File: src/rtl/cos_lut_sched_if.sv
// Requester-side bundle for cos_lut_sched: level requests with per-requester
// phase, combinational one-hot grant, and registered one-hot response.
interface cos_lut_sched_if #(
    parameter int NREQ = 4
);
    logic [NREQ-1:0]   req;
    logic [8*NREQ-1:0] req_phase;
    logic [NREQ-1:0]   gnt;
    logic [NREQ-1:0]   rsp_valid;
    logic signed [8:0] rsp_data;

    modport master (
        output req, req_phase,
        input  gnt, rsp_valid, rsp_data
    );

    modport slave (
        input  req, req_phase,
        output gnt, rsp_valid, rsp_data
    );
endinterface

File: src/rtl/cos_lut_sched.sv
// Round-robin scheduler and quarter-wave table owner for the shared cosine LUT.
// Define COS_LUT_SCHED_DEFAULT_TABLE_EN to reset the table to a 255*cos ramp.
module cos_lut_sched #(
    parameter int NREQ = 4
) (
    input  logic            clk,
    input  logic            rst_n,
    cos_lut_sched_if.slave  bus,
    input  logic            cfg_we,
    input  logic [5:0]      cfg_addr,
    input  logic [7:0]      cfg_data,
    output logic [5:0]      cos_index,
    input  logic [7:0]      cos_value,
    output logic [127:0]    cos_table1,
    output logic [127:0]    cos_table2,
    output logic [127:0]    cos_table3,
    output logic [127:0]    cos_table4
);
    localparam int IDW = $clog2(NREQ);

`ifdef COS_LUT_SCHED_DEFAULT_TABLE_EN
    // Entry k = round(255*cos(k*pi/128)); listed from entry 63 down to entry 0.
    localparam logic [63:0][7:0] TABLE_RST = {
        8'd6,   8'd13,  8'd19,  8'd25,  8'd31,  8'd37,  8'd44,  8'd50,
        8'd56,  8'd62,  8'd68,  8'd74,  8'd80,  8'd86,  8'd92,  8'd98,
        8'd103, 8'd109, 8'd115, 8'd120, 8'd126, 8'd131, 8'd136, 8'd142,
        8'd147, 8'd152, 8'd157, 8'd162, 8'd167, 8'd171, 8'd176, 8'd180,
        8'd185, 8'd189, 8'd193, 8'd197, 8'd201, 8'd205, 8'd208, 8'd212,
        8'd215, 8'd219, 8'd222, 8'd225, 8'd228, 8'd231, 8'd233, 8'd236,
        8'd238, 8'd240, 8'd242, 8'd244, 8'd246, 8'd247, 8'd249, 8'd250,
        8'd251, 8'd252, 8'd253, 8'd254, 8'd254, 8'd255, 8'd255, 8'd255
    };
`else
    localparam logic [63:0][7:0] TABLE_RST = '0;
`endif

    // Returns {zero, neg, idx}; 6'd0 - i is 64-i modulo 64, which is 0 when i=0.
    function automatic logic [7:0] fold_phase(input logic [7:0] p);
        logic [1:0] q;
        logic [5:0] i;
        q = p[7:6];
        i = p[5:0];
        return {q[0] && (i == 6'd0), q[1] ^ q[0], q[0] ? (6'd0 - i) : i};
    endfunction

    function automatic logic signed [8:0] apply_sign(input logic [7:0] v,
                                                     input logic neg,
                                                     input logic zero);
        logic signed [8:0] mag;
        mag = $signed({1'b0, v});
        if (zero)
            return '0;
        return neg ? -mag : mag;
    endfunction

    logic [63:0][7:0] tbl;
    logic [IDW-1:0]   last_gnt;
    logic [IDW-1:0]   gidx;
    logic             found;
    logic             accept;
    logic [7:0]       fold_p0;
    logic             neg_p1;
    logic             zero_p1;
    logic             vld_p1;
    logic [NREQ-1:0]  id_p1;

    always_ff @(posedge clk or negedge rst_n) begin
        if (!rst_n)
            tbl <= TABLE_RST;
        else if (cfg_we)
            tbl[cfg_addr] <= cfg_data;
    end

    assign cos_table1 = tbl[15:0];
    assign cos_table2 = tbl[31:16];
    assign cos_table3 = tbl[47:32];
    assign cos_table4 = tbl[63:48];

    // Stage 0: round-robin search starting just after the last winner.
    always_comb begin
        int cand;
        cand  = 0;
        gidx  = '0;
        found = 1'b0;
        for (int k = 1; k <= NREQ; k++) begin
            cand = int'(last_gnt) + k;
            if (cand >= NREQ)
                cand = cand - NREQ;
            if (!found && bus.req[IDW'(cand)]) begin
                found = 1'b1;
                gidx  = IDW'(cand);
            end
        end
    end

    assign accept  = found && !cfg_we;
    assign fold_p0 = fold_phase(bus.req_phase[{gidx, 3'b000} +: 8]);

    always_comb begin
        bus.gnt = '0;
        if (accept)
            bus.gnt[gidx] = 1'b1;
    end

    always_ff @(posedge clk or negedge rst_n) begin
        if (!rst_n)
            last_gnt <= IDW'(NREQ - 1);
        else if (accept)
            last_gnt <= gidx;
    end

    // Stage 1: folded index goes out to the LUT.
    always_ff @(posedge clk or negedge rst_n) begin
        if (!rst_n) begin
            vld_p1    <= 1'b0;
            id_p1     <= '0;
            cos_index <= '0;
            neg_p1    <= 1'b0;
            zero_p1   <= 1'b0;
        end else begin
            vld_p1 <= accept;
            id_p1  <= bus.gnt;
            if (accept) begin
                cos_index <= fold_p0[5:0];
                neg_p1    <= fold_p0[6];
                zero_p1   <= fold_p0[7];
            end
        end
    end

    // Stage 2: signed result back to the requester that was granted.
    always_ff @(posedge clk or negedge rst_n) begin
        if (!rst_n) begin
            bus.rsp_valid <= '0;
            bus.rsp_data  <= '0;
        end else begin
            bus.rsp_valid <= vld_p1 ? id_p1 : '0;
            bus.rsp_data  <= apply_sign(cos_value, neg_p1, zero_p1);
        end
    end
endmodule

File: src/flat_wrapper.sv
// flat-port wrapper written by rule: the top's interface ports become plain ports
module cos_lut_sched_flat 
#(
    parameter int NREQ = 4
)
  (clk, rst_n, cfg_we, cfg_addr, cfg_data, cos_index, cos_value, cos_table1, cos_table2, cos_table3, cos_table4, bus_req, bus_req_phase, bus_gnt, bus_rsp_valid, bus_rsp_data);
  cos_lut_sched_if #(.NREQ(NREQ)) bus_i ();
  input  logic clk;
  input  logic rst_n;
  input  logic cfg_we;
  input  logic [5:0] cfg_addr;
  input  logic [7:0] cfg_data;
  output logic [5:0] cos_index;
  input  logic [7:0] cos_value;
  output logic [127:0] cos_table1;
  output logic [127:0] cos_table2;
  output logic [127:0] cos_table3;
  output logic [127:0] cos_table4;
  input wire logic [$bits(bus_i.req)-1:0] bus_req;
  input wire logic [$bits(bus_i.req_phase)-1:0] bus_req_phase;
  output wire logic [$bits(bus_i.gnt)-1:0] bus_gnt;
  output wire logic [$bits(bus_i.rsp_valid)-1:0] bus_rsp_valid;
  output wire logic [$bits(bus_i.rsp_data)-1:0] bus_rsp_data;
  assign bus_i.req = bus_req;
  assign bus_i.req_phase = bus_req_phase;
  assign bus_gnt = bus_i.gnt;
  assign bus_rsp_valid = bus_i.rsp_valid;
  assign bus_rsp_data = bus_i.rsp_data;
  cos_lut_sched #(.NREQ(NREQ)) u_core (.clk(clk), .rst_n(rst_n), .bus(bus_i), .cfg_we(cfg_we), .cfg_addr(cfg_addr), .cfg_data(cfg_data), .cos_index(cos_index), .cos_value(cos_value), .cos_table1(cos_table1), .cos_table2(cos_table2), .cos_table3(cos_table3), .cos_table4(cos_table4));
endmodule
File: config.mk
export PLATFORM = asap7
export DESIGN_NAME = cos_lut_sched_flat
export DESIGN_NICKNAME = d
export VERILOG_FILES = /design/src/rtl/cos_lut_sched_if.sv /design/src/rtl/cos_lut_sched.sv /design/src/flat_wrapper.sv
export SDC_FILE = /design/constraint.sdc
export NUM_CORES = 1
export LEC_CHECK = 0
export BUFFER_PORTS_ARGS = -buffer_cell BUFx2_ASAP7_75t_R
export CAP_MARGIN = 20
export CORE_MARGIN = 2
export CORE_UTILIZATION = 50
export CORNER = WC
export DETAILED_ROUTE_END_ITERATION = 6
export GPL_TIMING_DRIVEN = 0
export PLACE_DENSITY_LB_ADDON = 0.15
export SYNTH_ARGS = -nofsm -noshare
export SYNTH_HDL_FRONTEND = slang
export SYNTH_SLANG_ARGS = --single-unit
File: constraint.sdc
# times in ps, capacitances in fF
create_clock -name clk -period 510 [get_ports clk]
set_input_delay 102 -clock clk [delete_from_list [all_inputs] [get_ports clk]]
set_output_delay 102 -clock clk [all_outputs]
set_load 2 [all_outputs]
==> results.yml, run 1 <==
yosys:
  synth_compound_area_share_pct: 15.8
  ys_top_cells_by_area: "DFFASRHQNx1, AO21x1, INVx1, NOR2x1, AND3x1"
  synth_cells: 2530
  synthAdderAreaFrac_pct: 0
  synth_cell_types: 37
  yosys.area_share.simple_pct: 16.2
  yosysSeqAreaShare_pct: 57.3
  synth_largest_area_cell: "DFFASRHQNx1"
  synth_flop_cell: "DFFASRHQNx1"
  syn_area_um2: 357
  synth_comb_area_leader: "simple AND/OR/NAND/NOR gates"
  async_reset_ff_share_pct: 100
  yosysMostFrequentCell: "INVx1"
  synth_xor_area_share_pct: 0.404
  synth.top_cell.area_share_pct: 57.3
  ys_seq_elements: 540
  yosysWarnings: 1
  syn_area_per_cell_um2: 0.141
  synthTopCellsByCount: "INVx1, DFFASRHQNx1, AO21x1"
route:
  wl_per_cell_um: 2.73
  finalWirelength_um: 10900
  via_count: 28201
  wl_m3_um: 5270
  drt-m2-wl_um: 3380
  antenna_left: 0
  wl_m4_um: 1810
  via_per_inst: 7.05
  drtPass1Iterations: 5
  drt_iter0_markers: 636
  drc: 0
placed_design:
  port_buffers: 587
  gp_congestion: 0.587
  dp.final_hpwl_um: 8310
timing:
  tns_ps: -629
  fin_skew_ps: 9.61
  setup_viol: 11
  relSlewSlack_pct: 42.2
  fmax_mhz: 1640
  period_needed_ps: 610
  hold_violations: 0
  slew_violations: 0
  tightest_slew_ps: 185
  rsz0062_at_grt: "true"
  whs_ps: 10.9
  period_share_pct: 120
  finalWorstSetupSlack_ps: -100
global_route:
  gr-total-overflow: 0
  grt_pass1_vias: 24965
  grt_max_degree: 75
  grt.total_usage_pct: 13.3
  grt_pass1_wl_um: 15600
critical_path:
  cp_max_fo: 3
  worstPathCellList: "BUFx3, BUFx6f, NAND3x2, NAND2x2, BUFx6f, BUFx12f, OR3x1, NOR2x1, BUFx3"
  slowest_delay_ps: 88
  crit_type: "reg2out"
  setup.worst_path.end_class: "output pin"
  cp-start-kind: "flop"
  cp_slowest_cell: "DFFASRHQNx1"
  cp.arrival_ps: 508
  crit_required_ps: 408
cells_and_area:
  diodes: 0
  area_delta_synth_final_pct: 26.1
  fillCellCount: 3834
  finalNetCount: 3789
  layout-drive-gt1-share_pct: 26.4
power_and_ir_drop:
  leakagePower_nw: 4300
  peakVddDrop_mv: 3.37
  power_density_mw_per_mm2: 6130
  power_mw: 2.76
cts:
  cts_sinks: 540
  clk_pin_slew_worst_paths_ps: 26
  cts_root_buf: "BUFx8"
  cts_tree: "done"
  clockBufferDepth: 3
  htreeDepth: 1
  cts_buffers: 30
  clk_latency_ps: 150
die:
  die_x_um: 30.7
  ioPinCount: 596
  num_rows: 98
  die_y_um: 30.7
  coreArea_um2: 706
  die_area_um2: 944
  start_util_pct: 50.6
run_status:
  status: "finished, violations left"
  violations: "negative setup slack"
min_path:
  worst_hold_path_type: "in2reg"
job:
  drv_cap: 0
## through the flow
step	cell area, um2	worst slack (ps)	util (%)	cells
4_1_cts	450	-107	63.7	3990
2_1_floorplan	381	-8.73	-	3069
5_1_grt	451	-123	63.8	3998
6_report	451	-100	63.8	3998
3_5_place_dp	434	-57.6	61.5	3910
3_3_place_gp	431	-1734	61.0	3902
## critical path, delay by kind of cell (launching register included)
kind	cells	cell delay [ps]
buf+inv	5	155
simple gates	4	112
flops	1	88
## final cells by class
cell class / instances / area, um2 / area share [%]
clock inverter: 14 / 1.40 / 0.311
tap: 246 / 7.17 / 1.59
sequential: 540 / 205 / 45.4
tie: 540 / 23.6 / 5.24
clock buffer: 42 / 11.4 / 2.53
multi-input combinational: 1270 / 116 / 25.7
buffer: 171 / 13.1 / 2.91
inverter: 547 / 23.9 / 5.31
timing repair buffer: 628 / 49.4 / 11.0
## registers in the layout (all words and copies together) (netlist names)
signal and cells:
u_core.id_p1 4, u_core.vld_p1 1, u_core.cos_table1 128, u_core.cos_table3 128, u_core.cos_table2 128, u_core.cos_table4 128, u_core.zero_p1 1, u_core.bus.rsp_data 9
u_core.bus.rsp_valid 4, u_core.cos_index 6, u_core.last_gnt 2, u_core.neg_p1 1
## final timing paths
check	from	endpoint	slack [ps]	depth (start not counted)
max	u_core.last_gnt[0]$_DFFE_PN1P_	bus_gnt[2]	-100	9
min	cos_value[0]	u_core.bus.rsp_data[0]$_DFF_PN0_	11	3
max reg2reg	u_core.last_gnt[0]$_DFFE_PN1P_	u_core.cos_index[2]$_DFFE_PN0P_	-58	13
min reg2reg	u_core.id_p1[1]$_DFF_PN0_	u_core.bus.rsp_valid[1]$_DFF_PN0_	70	1
max in group asynchronous	rst_n	u_core.last_gnt[1]$_DFFE_PN1P_	310	4
min in group asynchronous	rst_n	u_core.cos_table2[110]$_DFFE_PN0P_	12	3
## cell usage in the layout, fill, tap and decap left out, types with 2 or more instances in the layout
master         n
AOI22x1        2
OA21x2        58
OAI22x1        4
INVx3          6
BUFx10         6
BUFx2        767
OR3x1         11
AO21x1       515
AND2x2        45
OA211x2        3
BUFx3         14
OR2x2          3
OAI21x1        7
BUFx6f         8
AO221x1       14
BUFx8          7
AO22x2         4
TIEHIx1      540
BUFx16f       28
NOR2x2         2
BUFx12f        2
XOR2x2         2
NOR2x1       254
DFFASRHQNx1  540
XNOR2x2        7
AOI21x1        2
INVx1        547
NAND2x2        3
BUFx24         8
AND2x4         2
AND3x1       248
OR4x1         10
AND4x1        11
NAND2x1       55
INVx4          6
## cells by family after synthesis
group | count (synthesis)
compound gates | 612
simple gates | 649
flops | 540
other cells | 1
xor+xnor | 9
buf+inv | 719
## per-layer routing
metal  vias up  share of wire (%)  GRT usage, %
M7           -                  0             0
M6           0              0.073             0
M5           8                4.1          2.79
M4         406                 17          6.02
M3        2592                 48          27.3
M2       15481                 31          29.2
M1        9714                  -             -
## power by group
part           leakage (nW)  internal (mW)  switching, mW
Sequential             1290           1.04         0.0955
Combinational          2750          0.411          0.479
Clock                   264          0.380          0.347
Total                  4300           1.84          0.922
## timing repair
action / 4_1_cts / 5_1_grt
hold buffers: 3 / 0
resized for setup: 16 / 10
setup endpoints to repair: 11 / 11
setup buffers: 22 / 8
gates cloned: 0 / 0
pin swaps: 16 / 11
hold endpoints to repair: 27 / 0
(Power assumes the default switching activity.)
==> run 2: changes to the inputs <==
Settings changed: CORE_UTILIZATION 50 to 36, SLEW_MARGIN set to 20.
==> results.yml, run 2 (synthesis results as in run 1) <==
critical_path:
  crit_required_ps: 408
  crit_type: "reg2out"
  r2r_start: "u_core.last_gnt[1]$_DFFE_PN1P_"
  cp.arrival_ps: 493
  cp_max_fo: 3
  r2r_end: "u_core.cos_index[5]$_DFFE_PN0P_"
  rrSetupSlack_ps: -40
  cp-start-kind: "flop"
  setup.worst_path.end_class: "output pin"
  worstRegToRegCells: 10
placed_design:
  gp_congestion: 0.574
  pre_cts_slack_ps: -61.7
  port_buffers: 587
  dp_cells: 3957
  place_area_um2: 437
  dp.final_hpwl_um: 8890
route:
  drt_iter0_markers: 546
  wl_m3_um: 5400
  wl_m4_um: 1580
  wl_per_cell_um: 2.93
  antenna_left: 0
  drc: 0
  finalWirelength_um: 11900
  via_per_inst: 6.84
  drt-m2-wl_um: 4390
  via_count: 27745
  drtPass1Iterations: 4
cts:
  cts_buffers: 34
  htreeDepth: 2
  cts_sinks: 540
  cts_tree: "done"
  cts_root_buf: "BUFx8"
  clk_latency_ps: 135
  clockBufferDepth: 3
  clk_pin_slew_worst_paths_ps: 23
die:
  die_y_um: 35.5
  die_x_um: 35.5
  coreArea_um2: 984
  ioPinCount: 596
  die_area_mm2: 0.00126
  start_util_pct: 36.3
  num_rows: 116
timing:
  whs_ps: 24.7
  tns_ps: -447
  fmax_mhz: 1680
  relSlewSlack_pct: 52.9
  setup_viol: 9
  period_needed_ps: 595
  slew_violations: 0
  tightest_slew_ps: 151
  fin_skew_ps: 5.68
  finalWorstSetupSlack_ps: -85.2
  period_share_pct: 117
  rsz0062_at_grt: "true"
  hold_violations: 0
power_and_ir_drop:
  leakagePower_nw: 4400
  peakVddDrop_mv: 2.66
  power_density_mw_per_mm2: 6250
  power_mw: 2.85
cells_and_area:
  area_delta_synth_final_pct: 27.7
  diodes: 0
  fin_cells: 4058
  post-route-util_pct: 46.3
  final_common_cell: "BUFx2"
  layout-drive-gt1-share_pct: 26.7
  finalNetCount: 3805
  final_cell_area_um2: 456
  final_cell_mix: "BUFx2, INVx1, DFFASRHQNx1, TIEHIx1, AO21x1"
  fillCellCount: 5461
global_route:
  grt_pass1_wl_um: 16600
  gr-total-overflow: 0
  grt_pass1_vias: 23870
  grt_max_degree: 57
  grt.total_usage_pct: 10.9
run_status:
  violations: "negative setup slack"
  status: "finished, violations left"
min_path:
  worst_hold_path_type: "in2async"
job:
  drv_cap: 0
[run 2: cell count changes in the layout (fill, tap and decap cells not counted), moves of 3 or more]
cell | before | now
BUFx6f | 8 | 19
BUFx8 | 7 | 11
INVx4 | 6 | 0
BUFx2 | 767 | 772
BUFx10 | 6 | 9
INVx3 | 6 | 2
BUFx3 | 14 | 11
BUFx16f | 28 | 32
[run 2: routing by layer]
metal  track usage (%)  up-vias  share of wire, %
M3                20.8     1930                45
M1                   -     9745                 -
M4                5.40      383                13
M5                2.72        8               4.3
M7                   0        -                 0
M2                24.7    15675                37
M6                   0        4             0.017
[run 2: cell type report]
cell class | count | area, um2 | area share, %
sequential | 540 | 205 | 44.9
multi-input combinational | 1270 | 116 | 25.4
timing repair buffer | 641 | 51.6 | 11.3
inverter | 547 | 23.9 | 5.25
tie | 540 | 23.6 | 5.18
clock buffer | 55 | 14.1 | 3.10
buffer | 170 | 13.2 | 2.90
tap | 291 | 8.49 | 1.86
clock inverter | 4 | 0.365 | 0.0799
[run 2: how the worst max path moves through the flow]
stage                                   startpoint                              end  slack [ps]
floorplan           u_core.last_gnt[0]$_DFFE_PN1P_  u_core.cos_index[5]$_DFFE_PN0P_          -9
global placement                             rst_n   u_core.last_gnt[1]$_DFFE_PN1P_       -1829
detailed placement                      bus_req[1]                       bus_gnt[1]         -62
CTS                 u_core.last_gnt[1]$_DFFE_PN1P_                       bus_gnt[3]        -109
global route        u_core.last_gnt[1]$_DFFE_PN1P_                       bus_gnt[2]        -106
finish              u_core.last_gnt[1]$_DFFE_PN1P_                       bus_gnt[2]         -85
[run 2: timing repair]
item                                   4_1_cts  5_1_grt
endpoints found under the hold margin       50        0
setup endpoints to repair                   11       11
setup buffers                               34        9
hold buffers                                 4        0
pin swaps                                   22       12
resized for setup                           40        7
[run 2: worst max-delay path, stage by stage (launching register included)]
cell	delay, ps
DFFASRHQNx1	106
BUFx3	46
NAND3x2	24
NAND2x2	19
BUFx6f	30
BUFx12f	25
OR3x1	51
NOR2x1	23
BUFx3	34
[run 2: power by group]
group | leakage (nW) | internal (mW) | switching, mW
Combinational | 2810 | 0.420 | 0.479
Sequential | 1290 | 1.05 | 0.0931
Clock | 307 | 0.454 | 0.354
Total | 4400 | 1.92 | 0.926
==> run 3: changes to the inputs <==
Settings changed: CAP_MARGIN 20 to not set, CELL_PAD_IN_SITES_DETAIL_PLACEMENT set to 1, CELL_PAD_IN_SITES_GLOBAL_PLACEMENT set to 1, HOLD_SLACK_MARGIN set to 6.0.
==> results.yml, run 3 (synthesis results as in run 1) <==
timing:
  fin_skew_ps: 6.17
  tns_ps: -691
  fmax_mhz: 1630
  slew_violations: 0
  finalWorstSetupSlack_ps: -103
  hold_violations: 0
  period_needed_ps: 613
  period_share_pct: 120
  relSlewSlack_pct: 58.3
  setup_viol: 10
  tightest_slew_ps: 133
  rsz0062_at_grt: "true"
cts:
  clockBufferDepth: 3
  cts_buffers: 34
  clk_latency_ps: 133
  clk_pin_slew_worst_paths_ps: 22
  htreeDepth: 2
  cts_root_buf: "BUFx8"
  cts_sinks: 540
  cts_tree: "done"
global_route:
  grt_util_m3_pct: 22.3
  grt.total_usage_pct: 11.0
  grt_pass1_vias: 24592
  grt_max_degree: 57
  gr-total-overflow: 0
  grt.busiest_layer: "M2"
  grt_use_m2_pct: 24.2
  use_m4_pct: 5.05
  grt_pass1_wl_um: 16900
power_and_ir_drop:
  power_density_mw_per_mm2: 6250
  leakagePower_nw: 4400
  power_mw: 2.85
  peakVddDrop_mv: 2.97
critical_path:
  path_common_cell: "BUFx6f"
  cp_max_fo: 4
  cp.arrival_ps: 511
  rrSetupSlack_ps: -77
  worstPathCellList: "BUFx6f, BUFx6f, OA21x2, NAND2x2, BUFx6f, AND3x1, BUFx3"
  cp-start-kind: "flop"
  r2r_end: "u_core.cos_index[2]$_DFFE_PN0P_"
  cp_slowest_cell: "DFFASRHQNx1"
  crit_type: "reg2out"
  setup.worst_path.end_class: "output pin"
  crit_family: "buffers and inverters"
  r2r_start: "u_core.last_gnt[1]$_DFFE_PN1P_"
  worst-path-buf-inv: 4
  crit_required_ps: 408
  slowest_delay_ps: 125
  worstRegToRegCells: 11
route:
  via_per_inst: 6.85
  drtPass1Iterations: 4
  wl_per_cell_um: 2.98
  via_count: 27823
  drc: 0
  antenna_left: 0
  finalWirelength_um: 12100
  drt_iter0_markers: 589
placed_design:
  gp_congestion: 0.568
  port_buffers: 587
  dp.final_hpwl_um: 9110
min_path:
  worst_hold_path_type: "in2reg"
  hold_start: "cos_value[0]"
  whs_endpoint: "u_core.bus.rsp_data[0]$_DFF_PN0_"
  hold_depth: 3
die:
  die_area_mm2: 0.00126
  die_x_um: 35.5
  coreArea_um2: 984
  die_y_um: 35.5
  start_util_pct: 36.3
  num_rows: 116
  ioPinCount: 596
cells_and_area:
  finalNetCount: 3806
  diodes: 0
  final_common_cell: "BUFx2"
  area_delta_synth_final_pct: 27.7
  final_cell_mix: "BUFx2, INVx1, DFFASRHQNx1, TIEHIx1, AO21x1"
  layout-drive-gt1-share_pct: 26.7
run_status:
  status: "finished, violations left"
  violations: "negative setup slack"
job:
  drv_cap: 0
[run 3: cell types whose count changed in the layout (fill, tap and decap cells not counted), moves of 2 or more]
cell    change
BUFx6f      -2
BUFx10      -4
INVx3       +4
BUFx8       +3
INVx4       +2
BUFx4f      +2
[run 3: cell type report]
class                   instances  area (um2)
repair buffers                642        51.8
clock inverters                 8       0.612
well taps                     291        8.49
plain buffers                 170        13.2
clock buffers                  54        13.9
tie cells                     540        23.6
fillers                      6767         528
inverters                     547        23.9
multi-input cells            1270         116
flip-flops and latches        540         205
[run 3: tightest hold or removal path, cell delays in order]
cell and delay (ps):
BUFx2 23, BUFx2 31, AND2x2 29
[run 3: what timing repair did]
action                                 CTS  global route
endpoints found under the hold margin   45             0
setup endpoints to repair               11            11
gates cloned                             0             0
pin swaps                               20            19
setup buffers                           27            19
hold buffers                             3             0
[run 3: per-stage QoR]
stage	instances	hold slack (ps)	cell area, um2	util (%)	worst slack (ps)
2_1_floorplan	3069	59.2	381	-	-8.73
3_3_place_gp	3947	71.9	432	43.9	-1879
3_5_place_dp	3957	73.2	437	44.4	-67.5
5_1_grt	4062	19.5	456	46.3	-124
4_1_cts	4047	21.6	455	46.2	-111
6_report	4062	29.9	456	46.3	-103
[run 3: worst max-delay path by stage]
stage / from / to / slack (ps) / depth (start not counted)
after floorplan: u_core.last_gnt[0]$_DFFE_PN1P_ / u_core.cos_index[5]$_DFFE_PN0P_ / -9 / 8
after global placement: rst_n / u_core.last_gnt[1]$_DFFE_PN1P_ / -1879 / 1
after detailed placement: bus_req[1] / bus_gnt[1] / -67 / 7
after CTS: u_core.last_gnt[1]$_DFFE_PN1P_ / bus_gnt[3] / -111 / 7
after global routing: u_core.last_gnt[1]$_DFFE_PN1P_ / bus_gnt[3] / -124 / 7
final: u_core.last_gnt[1]$_DFFE_PN1P_ / bus_gnt[3] / -103 / 7
[run 3: metal layers]
metal | vias to the layer above | share of wire [%] | routed length, um
M4 | 384 | 12 | 1410
M6 | 0 | 0 | 0
M3 | 1764 | 47 | 5730
M2 | 15925 | 37 | 4460
M1 | 9750 | - | -
M5 | 0 | 4.0 | 485
M7 | - | 0 | 0
[run 3: power by group]
part	internal, mW	switching, mW	total [mW]	leakage, nW
logic	0.422	0.481	0.906	2810
registers	1.05	0.0936	1.14	1290
clock network	0.446	0.358	0.804	303
total	1.91	0.933	2.85	4400
